<file path="src/rtl/spi_slave_rx.sv">
// LSB-first SPI receiver: synchronises sclk/cs/mosi into clk, rebuilds each frame
// and presents it on a valid/ready port, flagging bad-length and unconsumed frames.
module spi_slave_rx #(
    parameter int DATA_W      = 12,
    parameter int LEAD_EDGES  = 1,
    parameter int SYNC_STAGES = 2
) (
    input  logic              clk,
    input  logic              rst_n,
    input  logic              sclk,
    input  logic              cs,
    input  logic              mosi,
    output logic [DATA_W-1:0] dout,
    output logic              dout_valid,
    input  logic              dout_ready,
    output logic              frame_err,
    output logic              overrun
);

    localparam int BCW = $clog2(DATA_W + 2);
    localparam int LCW = (LEAD_EDGES < 2) ? 1 : $clog2(LEAD_EDGES + 1);
    localparam logic [BCW-1:0] BIT_FULL = BCW'(DATA_W);
    localparam logic [BCW-1:0] BIT_SAT  = BCW'(DATA_W + 1);

    typedef enum logic [1:0] {IDLE, LEAD, SHIFT, END} state_t;
    localparam state_t START = (LEAD_EDGES == 0) ? SHIFT : LEAD;

    logic [SYNC_STAGES-1:0] sclk_sync, cs_sync, mosi_sync;
    logic                   sclk_hist, cs_hist, mosi_hist;
    logic                   sclk_fall, cs_fall, cs_rise;

    state_t                 state, state_n;
    logic [DATA_W-1:0]      shreg;
    logic [BCW-1:0]         bit_cnt;
    logic [LCW-1:0]         lead_cnt;
    logic                   lead_last;
    logic                   frame_good, frame_bad, load;

    function automatic logic [BCW-1:0] sat_inc(input logic [BCW-1:0] c);
        return (c == BIT_SAT) ? c : c + 1'b1;
    endfunction

    always_ff @(posedge clk or negedge rst_n) begin
        if (!rst_n) begin
            sclk_sync <= '0;
            cs_sync   <= '0;
            mosi_sync <= '0;
            sclk_hist <= 1'b0;
            cs_hist   <= 1'b0;
            mosi_hist <= 1'b0;
        end else begin
            sclk_sync <= {sclk_sync[SYNC_STAGES-2:0], sclk};
            cs_sync   <= {cs_sync[SYNC_STAGES-2:0], cs};
            mosi_sync <= {mosi_sync[SYNC_STAGES-2:0], mosi};
            sclk_hist <= sclk_sync[SYNC_STAGES-1];
            cs_hist   <= cs_sync[SYNC_STAGES-1];
            mosi_hist <= mosi_sync[SYNC_STAGES-1];
        end
    end

    // mosi_hist is the data value seen alongside the last high sclk sample
    assign sclk_fall = sclk_hist & ~sclk_sync[SYNC_STAGES-1];
    assign cs_fall   = cs_hist & ~cs_sync[SYNC_STAGES-1];
    assign cs_rise   = ~cs_hist & cs_sync[SYNC_STAGES-1];
    assign lead_last = (lead_cnt == LCW'(LEAD_EDGES - 1));

    always_ff @(posedge clk or negedge rst_n) begin
        if (!rst_n) begin
            state <= IDLE;
        end else begin
            state <= state_n;
        end
    end

    always_comb begin
        state_n = state;
        case (state)
            IDLE:    if (cs_fall) state_n = START;
            LEAD: begin
                if (cs_rise)                      state_n = END;
                else if (sclk_fall && lead_last)  state_n = SHIFT;
            end
            SHIFT:   if (cs_rise) state_n = END;
            END:     state_n = cs_fall ? START : IDLE;
            default: state_n = IDLE;
        endcase
    end

    always_ff @(posedge clk or negedge rst_n) begin
        if (!rst_n) begin
            shreg    <= '0;
            bit_cnt  <= '0;
            lead_cnt <= '0;
        end else begin
            case (state)
                IDLE, END: begin
                    if (cs_fall) begin
                        bit_cnt  <= '0;
                        lead_cnt <= '0;
                    end
                end
                LEAD: begin
                    if (!cs_rise && sclk_fall) lead_cnt <= lead_cnt + 1'b1;
                end
                SHIFT: begin
                    if (!cs_rise && sclk_fall) begin
                        shreg   <= {mosi_hist, shreg[DATA_W-1:1]};
                        bit_cnt <= sat_inc(bit_cnt);
                    end
                end
                default: ;
            endcase
        end
    end

    // Outcome of a frame is decided in the single END cycle
    assign frame_good = (state == END) && (bit_cnt == BIT_FULL);
    assign frame_bad  = (state == END) && (bit_cnt != BIT_FULL);
    assign load       = frame_good && (!dout_valid || dout_ready);

    always_ff @(posedge clk or negedge rst_n) begin
        if (!rst_n) begin
            dout       <= '0;
            dout_valid <= 1'b0;
            frame_err  <= 1'b0;
            overrun    <= 1'b0;
        end else begin
            frame_err <= frame_bad;
            overrun   <= frame_good && dout_valid && !dout_ready;
            if (load) begin
                dout       <= shreg;
                dout_valid <= 1'b1;
            end else if (dout_ready) begin
                dout_valid <= 1'b0;
            end
        end
    end

endmodule

</file>
<file path="config.mk">
export PLATFORM = asap7
export DESIGN_NAME = spi_slave_rx
export DESIGN_NICKNAME = d
export VERILOG_FILES = /design/src/rtl/spi_slave_rx.sv
export SDC_FILE = /design/constraint.sdc
export NUM_CORES = 1
export LEC_CHECK = 0
export BUFFER_PORTS_ARGS = -buffer_cell BUFx2_ASAP7_75t_R
export CAP_MARGIN = 10
export CORE_UTILIZATION = 54
export CORNER = BC
export DETAILED_ROUTE_END_ITERATION = 12
export HOLD_SLACK_MARGIN = 10.0
export PLACE_DENSITY_LB_ADDON = 0.05
export SLEW_MARGIN = 20
export SYNTH_ARGS = -nofsm -noshare
export SYNTH_HDL_FRONTEND = slang
export SYNTH_SLANG_ARGS = --single-unit
</file>
<file path="constraint.sdc">
# times in ps, capacitances in fF
create_clock -name clk -period 255 [get_ports clk]
set_input_delay 12.75 -clock clk [delete_from_list [all_inputs] [get_ports clk]]
set_output_delay 12.75 -clock clk [all_outputs]
set_load 2 [all_outputs]
</file>
==> results of run 1 <==
-- kinds of logic after synthesis --
group | after synthesis
other | 1
buffers and inverters | 40
XOR/XNOR | 1
AO/OA/AOI/OAI | 38
AND/OR/NAND/NOR | 50
flip-flops | 43
-- synthesized netlist by cell type, types with 3 or more instances --
master	instances
AND2x2	3
AND3x1	19
AO21x1	4
AO221x1	3
AOI21x1	13
BUFx3	4
BUFx6f	3
DFFASRHQNx1	43
INVx1	29
NAND2x1	14
NOR2x1	3
OA21x2	12
-- what timing repair did --
action	4_1_cts	5_1_grt
resized for setup	0	0
setup buffers	0	0
setup endpoints to repair	0	0
endpoints found under the hold margin	48	0
hold buffers	19	0
-- final timing paths --
check	cells past startpoint	endpoint	slack [ps]	from
setup / recovery	4	shreg[1]$_DFFE_PN0P_	56	state[1]$_DFFE_PN0P_
hold / removal	5	frame_err$_DFF_PN0_	13	rst_n
setup reg to reg	4	shreg[1]$_DFFE_PN0P_	56	state[1]$_DFFE_PN0P_
hold reg to reg	1	mosi_sync[1]$_DFF_PN0_	32	mosi_sync[0]$_DFF_PN0_
max in group asynchronous	5	shreg[8]$_DFFE_PN0P_	193	rst_n
min in group clk	5	overrun$_DFF_PN0_	14	dout_ready
-- cells in the final DEF, fill, tap and decap left out --
cell type and instances:
OR3x1 2, AO221x1 3, NOR3x1 1, AND2x2 3
OA211x2 2, OR2x2 1, AO211x2 2, XOR2x2 1
AND5x1 2, AOI21x1 13, AND3x1 19, OA21x2 12
DFFASRHQNx1 43, AO21x1 4, INVx2 2, NAND2x1 14
AND4x1 1, NOR2x1 3, OA33x2 1, NOR2x2 1
INVx1 29, OR4x1 2, AND5x2 1, BUFx2 45
TIEHIx1 43, AO32x1 1, INVx3 2
-- worst min-delay path, delay by kind of cell --
family / cells / cell delay [ps]
buffers and inverters: 5 / 64
-- registers in the layout (all words and copies together), names as in the netlist, 2 cells and up --
signal / cells
state: 2
mosi_sync: 2
shreg: 12
dout: 12
cs_sync: 2
bit_cnt: 4
sclk_sync: 2
-- power breakdown --
| group | switching, mW | internal, mW |
|---|---|---|
| registers | 0.0809 | 0.279 |
| clock network | 0.0821 | 0.0361 |
| logic | 0.0815 | 0.0664 |
-- cell type report --
type                            instances  area, um^2  area share, %
Sequential cell                        43        16.3           48.0
Clock inverter                          2       0.146          0.429
Tap cell                               52        1.52           4.46
Inverter                               31        1.39           4.08
Clock buffer                            6       0.437           1.29
Timing Repair Buffer                   39        2.84           8.37
Multi-Input combinational cell         89        9.46           27.9
Tie cell                               43        1.88           5.54
-- routing by layer --
metal  GRT usage (%)  vias to the layer above
M2              14.5                      977
M4              2.88                       14
M6                 0                        0
M7                 0                        -
M5              2.32                        0
M3              12.4                       85
M1                 -                      682
-- metrics by stage --
stage          hold WS, ps  total power, mW  utilization [%]  cells
2_1_floorplan        -4.15            0.496                -    215
3_3_place_gp          13.9            0.501             63.5    278
3_5_place_dp          13.9            0.507             63.5    278
4_1_cts               12.0            0.627             67.4    305
5_1_grt               12.7            0.648             67.4    305
6_report              13.2            0.626             67.4    305
==> impl_results.md, run 1 <==
- Ys Warns: 1
- Placed wire-length estimate: 287 um
- Startpoint types: flip-flop
- Post-synth top area cell: DFFASRHQNx1
- Simple-Gate Fraction of Synth Area: 17.0%
- Max Cap Viol: 0
- Peak VDD IR: 0.00422 V
- Largest net degree at the start of global routing: 37
- Main flop type after synthesis: DFFASRHQNx1
- Final Routed Wirelength: 424 um
- Skew final: 4.00 ps
- Root Buffer: BUFx2
- Final setup viols: 0
- Core Area: 50.4 um^2
- Synth area leaders: DFFASRHQNx1, AND3x1, AOI21x1
- Run status: complete, no violations
- HP Class: primary input to asynchronous set/reset pin
- Fraction of layout cells with a size suffix above 1: 28.9%
- Place WS: 64.3 ps
- Crit-path cells: INVx2, AND2x2, NAND2x1, AOI21x1
- Syn Inst Count: 173
- Flops & latches, synth: 43
- Routed WL per cell: 1.39 um
- Adder-cell share of the synthesized area: 0%
- Maximum clock insertion buffer count: 2
- Initial Util: 56.2%
- Hold Vio Cnt, Final: 0
- First-pass GRT wire length: 721 um
- CP max-delay cell: DFFASRHQNx1
- Reg clk slew, reported paths: 27 ps
- Delay-heaviest family, CP: simple AND/OR/NAND/NOR gates
- M3 WL: 213 um
- Post-synth top area share: 57.6%
- Sink Count: 43
- Setup TNS: 0 ps
- Crit-path max FO: 20
- Leakage: 14.7 nW
- Post-synthesis sequential area ratio: 57.6%
- Nets@finish: 258
- Fin crit period: 199 ps
- Share of flip-flops with an asynchronous set or reset: 100%
- M4 wire length: 38 um
- Cell row count: 26
- RSZ-0062 raised after global routing: false
- Cell Area, Placed: 32.0 um^2
- Highest routed metal layer: M5
- CP max stage delay: 61 ps
- Vias: 1758
- Full die area: 85.4 um^2
- N_diodes: 0
- Critical Path AT: 224 ps
- # fillers: 256
- Num CTS Buffers: 5
- Syn Area/Cell: 0.164 um^2
- Gr ovfl total: 0
- # IOs: 21
- Worst slew margin: 64.8%
- CTS tree: built
- Die Y: 9.24 um
- Area Overhead vs Synth: 20.0%
- # DRC: 0
- Final worst path period share: 77.9%
- Initial DRC count: 27
- PD cells: 18400 mW/mm^2
- Fmax: 5.03 GHz
- Final worst slack: 56.4 ps
- First-pass iteration count of the detailed router: 3
- Kind of critical path: flip-flop to flip-flop
- WP data required: 281 ps
- GR Util All Layers: 6.51%
- DR vias/cell: 5.76
- Vias in the first global route: 1580
- Clock Latency Late Sink: 40 ps
- Synth unique cells: 29
- Post-Layout Inst Area: 34.0 um^2
- Buffers added on ports: 20
- Compound-Gate Fraction of Synth Area: 15.9%
- Main combinational cell family by area after synthesis: simple AND/OR/NAND/NOR gates
- Routed Antenna Nets: 0
- Xor/xnor share of the synthesized area: 0.566%
- Max Slew Vio Count: 0
- WP buf/inv: 1
- Chip width: 9.24 um
- CP endpoint kind: flip-flop
- Slew @ Worst Pin: 113 ps
- WL M2: 160 um
- Synth Cell Area: 28.3 um^2
- Routability cong.: 0.544
- CTS H-Tree Depth: 2
Power figures use the tool's default switching activity.
==> run 2: changes to the inputs <==
- clock period: 255 -> 200 ps (I/O delays scaled with it)
==> run 2 against run 1 <==
Against the previous run: flip-flop and latch count is the same; combinational power is 42% higher; final cell count up 1.3%; via count grew 2.5%; hold slack lost 2.4 ps.
==> impl_results.md, run 2 (synthesis results as in run 1) <==
- Routed WL per cell: 1.42 um
- Placed wire-length estimate: 299 um
- Routed Antenna Nets: 0
- Hold path depth: 5
- Gr ovfl total: 0
- Setup slack, reg-to-reg: 18 ps
- Final Routed Wirelength: 438 um
- Critical Path AT: 209 ps
- Max Slew Vio Count: 0
- N_diodes: 0
- Pwr Total: 0.836 mW
- Startpoint types: flip-flop
- CTS tree: built
- Fmax: 5.48 GHz
- Num CTS Buffers: 5
- Nets@finish: 262
- Reg clk slew, reported paths: 25 ps
- Regs by FF count: dout (12), shreg (12), bit_cnt (4)
- Place WS: 22.3 ps
- Core Area: 50.4 um^2
- PD cells: 24200 mW/mm^2
- Cell Area, Placed: 32.4 um^2
- Vias: 1802
- Leakage: 15.2 nW
- Largest net degree at the start of global routing: 35
- PostCTS Resize Cnt: 0
- Fin crit period: 182 ps
- Max Cap Viol: 0
- CP endpoint kind: flip-flop
- Worst slew margin: 67.3%
- GR Util All Layers: 6.46%
- Fraction of layout cells with a size suffix above 1: 30.0%
- DR vias/cell: 5.83
- RSZ-0062 raised after global routing: false
- Initial Util: 56.2%
- Post-layout util: 68.4%
- Skew final: 3.09 ps
- WHS Endpoint: overrun$_DFF_PN0_
- Root Buffer: BUFx2
- Run status: complete, no violations
- Final worst path period share: 91.2%
- Area Overhead vs Synth: 21.8%
- Chip width: 9.24 um
- Full die area: 85.4 um^2
- Routability cong.: 0.574
- Setup TNS: 0 ps
- Most frequent cells in the layout: BUFx2, DFFASRHQNx1, TIEHIx1
- # fillers: 266
- Vias in the first global route: 1646
- Maximum clock insertion buffer count: 2
- Die Y: 9.24 um
- FF-to-FF path depth: 3
- R2r startpoint: bit_cnt[2]$_DFFE_PN0P_
- Buffers added on ports: 20
- Cell row count: 26
- # DRC: 0
- CTS H-Tree Depth: 2
- Hold Vio Cnt, Final: 0
- HP Class: primary input to flip-flop
- # IOs: 21
- Sequential Area: 16.3 um^2
- First-pass iteration count of the detailed router: 4
- WP data required: 227 ps
- Worst hold start: dout_ready
- Final worst slack: 17.5 ps
- First-pass GRT wire length: 714 um
- Crit-path max FO: 24
- Area of the multi-input gates: 9.46 um^2
- Clock Latency Late Sink: 39 ps
- Peak VDD IR: 0.00443 V
- Initial DRC count: 57
- Sink Count: 43
- Post-Layout Inst Area: 34.5 um^2
- Kind of critical path: flip-flop to flip-flop
- Final setup viols: 0
- Worst flop-to-flop path endpoint: dout[10]$_DFFE_PN0P_
- Slew @ Worst Pin: 105 ps
- Most common cell after layout, fill and taps aside: BUFx2
run 2: changes by cell type in the layout (fill, tap and decap cells not counted), sizes merged:
cell  before  now
BUF       45   51
INV       33   31
run 2: layer usage:
metal,up-vias,wire [um],GRT usage [%],share of wire [%]
M7,-,0,0,0
M6,0,0,0,0
M5,0,10,2.02,2.3
M4,13,34,2.31,7.8
M3,87,227,13.1,52
M2,1012,165,14.2,38
M1,690,-,-,-
run 2: worst max path at each step:
stage                                       from                     end  slack (ps)  depth (start not counted)
final                     bit_cnt[2]$_DFFE_PN0P_    dout[10]$_DFFE_PN0P_          18                          3
after global routing        state[1]$_DFFE_PN0P_    dout[11]$_DFFE_PN0P_          15                          3
after CTS                 bit_cnt[2]$_DFFE_PN0P_    dout[10]$_DFFE_PN0P_          21                          3
after detailed placement    state[1]$_DFFE_PN0P_    dout[10]$_DFFE_PN0P_          22                          3
after global placement    bit_cnt[2]$_DFFE_PN0P_    dout[11]$_DFFE_PN0P_          26                          3
after floorplan             state[1]$_DFFE_PN0P_  bit_cnt[1]$_DFFE_PN0P_          36                          5
run 2: per-stage QoR:
| step | instances | hold slack, ps |
|---|---|---|
| after CTS | 309 | 10.7 |
| after global routing | 309 | 11.5 |
| after global placement | 282 | 11.1 |
| after detailed placement | 282 | 11.2 |
| after floorplan | 215 | -6.90 |
| final | 309 | 10.8 |
run 2: what timing repair did:
action,in CTS,in global routing
hold buffers,19,0
hold endpoints to repair,48,0
setup buffers,0,0
run 2: layout make-up:
cell class | instances | share of cell area (%)
Sequential cell | 43 | 47.3
Multi-Input combinational cell | 89 | 27.4
Timing Repair Buffer | 43 | 9.26
Tie cell | 43 | 5.45
Tap cell | 52 | 4.40
Inverter | 31 | 4.02
Clock buffer | 8 | 2.16
run 2: power by group:
group          switching [mW]  total, mW  internal (mW)
Combinational           0.116      0.210         0.0933
Sequential             0.0928      0.448          0.356
Clock                  0.0976      0.178         0.0803
Total                   0.307      0.836          0.529
run 2: critical path, stage by stage, from the launching register on:
cell and delay [ps]:
DFFASRHQNx1 56, NOR2x1 19, AND5x2 61, OA21x2 27
==> run 3: changes to the inputs <==
- CTS_BUF_LIST: unset -> BUFx16f_ASAP7_75t_R
==> run 3 against run 2 <==
Against the previous run: die area is the same; count of clock-buffer cells in the layout decreased by 3; final cell count fell by 2.3%; clock skew shrank 0.65 ps; global-route usage shrank 0.14 points; routed wire length shrank 2.7%; via count is 1.5% lower; hold slack gained 0.77 ps; critical path depth did not move; worst setup slack improved by 2.5 ps; critical path type unchanged.
==> impl_results.md, run 3 (synthesis results as in run 1) <==
- Initial Util: 56.2%
- Gr ovfl total: 0
- Routability cong.: 0.574
- Final Routed Wirelength: 426 um
- Regs by FF count: dout (12), shreg (12), bit_cnt (4)
- Chip width: 9.24 um
- Worst flop-to-flop path endpoint: dout[11]$_DFFE_PN0P_
- Area Overhead vs Synth: 23.5%
- Skew final: 2.44 ps
- Setup slack, reg-to-reg: 20 ps
- First-pass GRT wire length: 702 um
- Post-layout util: 69.4%
- First-pass iteration count of the detailed router: 4
- Crit-path max FO: 24
- FF-to-FF path depth: 3
- PD cells: 28900 mW/mm^2
- Post-Layout Inst Area: 35.0 um^2
- Full die area: 85.4 um^2
- Fraction of layout cells with a size suffix above 1: 27.2%
- Sink Count: 43
- Num CTS Buffers: 5
- Critical Path AT: 198 ps
- Largest net degree at the start of global routing: 44
- # IOs: 21
- Postcts setup bufs: 0
- Flop pwr share: 44.7%
- Worst setup path startpoint: bit_cnt[2]$_DFFE_PN0P_
- Max Slew Vio Count: 0
- Slew @ Worst Pin: 139 ps
- GR Util All Layers: 6.32%
- Kind of critical path: flip-flop to flip-flop
- Final worst path period share: 90.0%
- Routed Antenna Nets: 0
- Fin crit period: 180 ps
- HP Class: primary input to asynchronous set/reset pin
- Final Non-Filler Cells: 302
- Internal Power: 0.682 mW
- Placed wire-length estimate: 299 um
- Routed WL per cell: 1.41 um
- RSZ-0062 raised after global routing: false
- Clock power frac: 34.9%
- Most frequent cells in the layout: DFFASRHQNx1, TIEHIx1, BUFx2
- Reg clk slew, reported paths: 10 ps
- Fmax: 5.56 GHz
- Pwr Total: 1.01 mW
- Initial DRC count: 78
- Startpoint types: flip-flop
- Run status: complete, no violations
- Vias: 1775
- DR vias/cell: 5.88
- Die Y: 9.24 um
- Core Area: 50.4 um^2
- PostCTS Resize Cnt: 0
- Vias in the first global route: 1605
- CP endpoint kind: flip-flop
- Clock Latency Late Sink: 32 ps
- Hold Vio Cnt, Final: 0
- Cells after DPL: 282
- Cell Area, Placed: 32.4 um^2
- CTS H-Tree Depth: 2
- Combinational fraction of design power: 20.4%
- Setup TNS: 0 ps
- Nets@finish: 255
- N_diodes: 0
- Buffers added on ports: 20
- # DRC: 0
- WP data required: 218 ps
- Net Sw Frac: 32.7%
- Cell row count: 26
- Peak VDD IR: 0.00734 V
- Maximum clock insertion buffer count: 2
- NetSw: 0.331 mW
- Worst slew margin: 56.5%
- Root Buffer: BUFx16f
- Leakage: 16.0 nW
- Final setup viols: 0
- R2r startpoint: bit_cnt[2]$_DFFE_PN0P_
- Max Cap Viol: 0
- CTS tree: built
==> run 3: power groups by stage <==
| stage | clock [mW] | combinational [mW] | sequential, mW |
|---|---|---|---|
| 6_report | 0.353 | 0.207 | 0.453 |
| 3_5_place_dp | 0 | 0.199 | 0.457 |
| 2_1_floorplan | 0 | 0.196 | 0.437 |
| 5_1_grt | 0.363 | 0.217 | 0.459 |
| 4_1_cts | 0.356 | 0.206 | 0.453 |
| 3_3_place_gp | 0 | 0.194 | 0.454 |
==> run 3: final cells by class <==
cell class,count,area [um^2]
Sequential cell,43,16.3
Fill cell,258,15.4
Multi-Input combinational cell,89,9.46
Timing Repair Buffer,36,2.68
Tie cell,43,1.88
Clock buffer,5,1.60
Tap cell,52,1.52
Inverter,31,1.39
Clock inverter,3,0.146
==> run 3: per-stage QoR <==
stage | hold slack (ps) | worst slack [ps]
after floorplan | -6.90 | 35.8
after global placement | 11.1 | 26.1
after detailed placement | 11.2 | 22.3
after CTS | 11.5 | 22.1
after global routing | 12.4 | 17.4
final | 11.5 | 20.0
==> run 3: worst max-delay path, cell delays in order (launching register included) <==
cell	delay, ps
DFFASRHQNx1	51
NOR2x1	19
AND5x2	61
OA21x2	27
==> run 3: worst max-delay path by stage <==
stage | endpoint | slack [ps] | cells after the start
finish | dout[11]$_DFFE_PN0P_ | 20 | 3
global route | dout[10]$_DFFE_PN0P_ | 17 | 3
CTS | dout[10]$_DFFE_PN0P_ | 22 | 3
detailed placement | dout[10]$_DFFE_PN0P_ | 22 | 3
global placement | dout[11]$_DFFE_PN0P_ | 26 | 3
floorplan | bit_cnt[1]$_DFFE_PN0P_ | 36 | 5
==> run 3: metal layers <==
metal	routed length (um)	global-route usage, %
M7	0	0
M6	0	0
M5	10	2.27
M4	32	2.17
M3	221	12.6
M2	162	13.9
==> run 3: what timing repair did <==
action / CTS / global route
hold buffers: 12 / 0
endpoints found under the setup margin: 0 / 0
hold endpoints to repair: 40 / 0
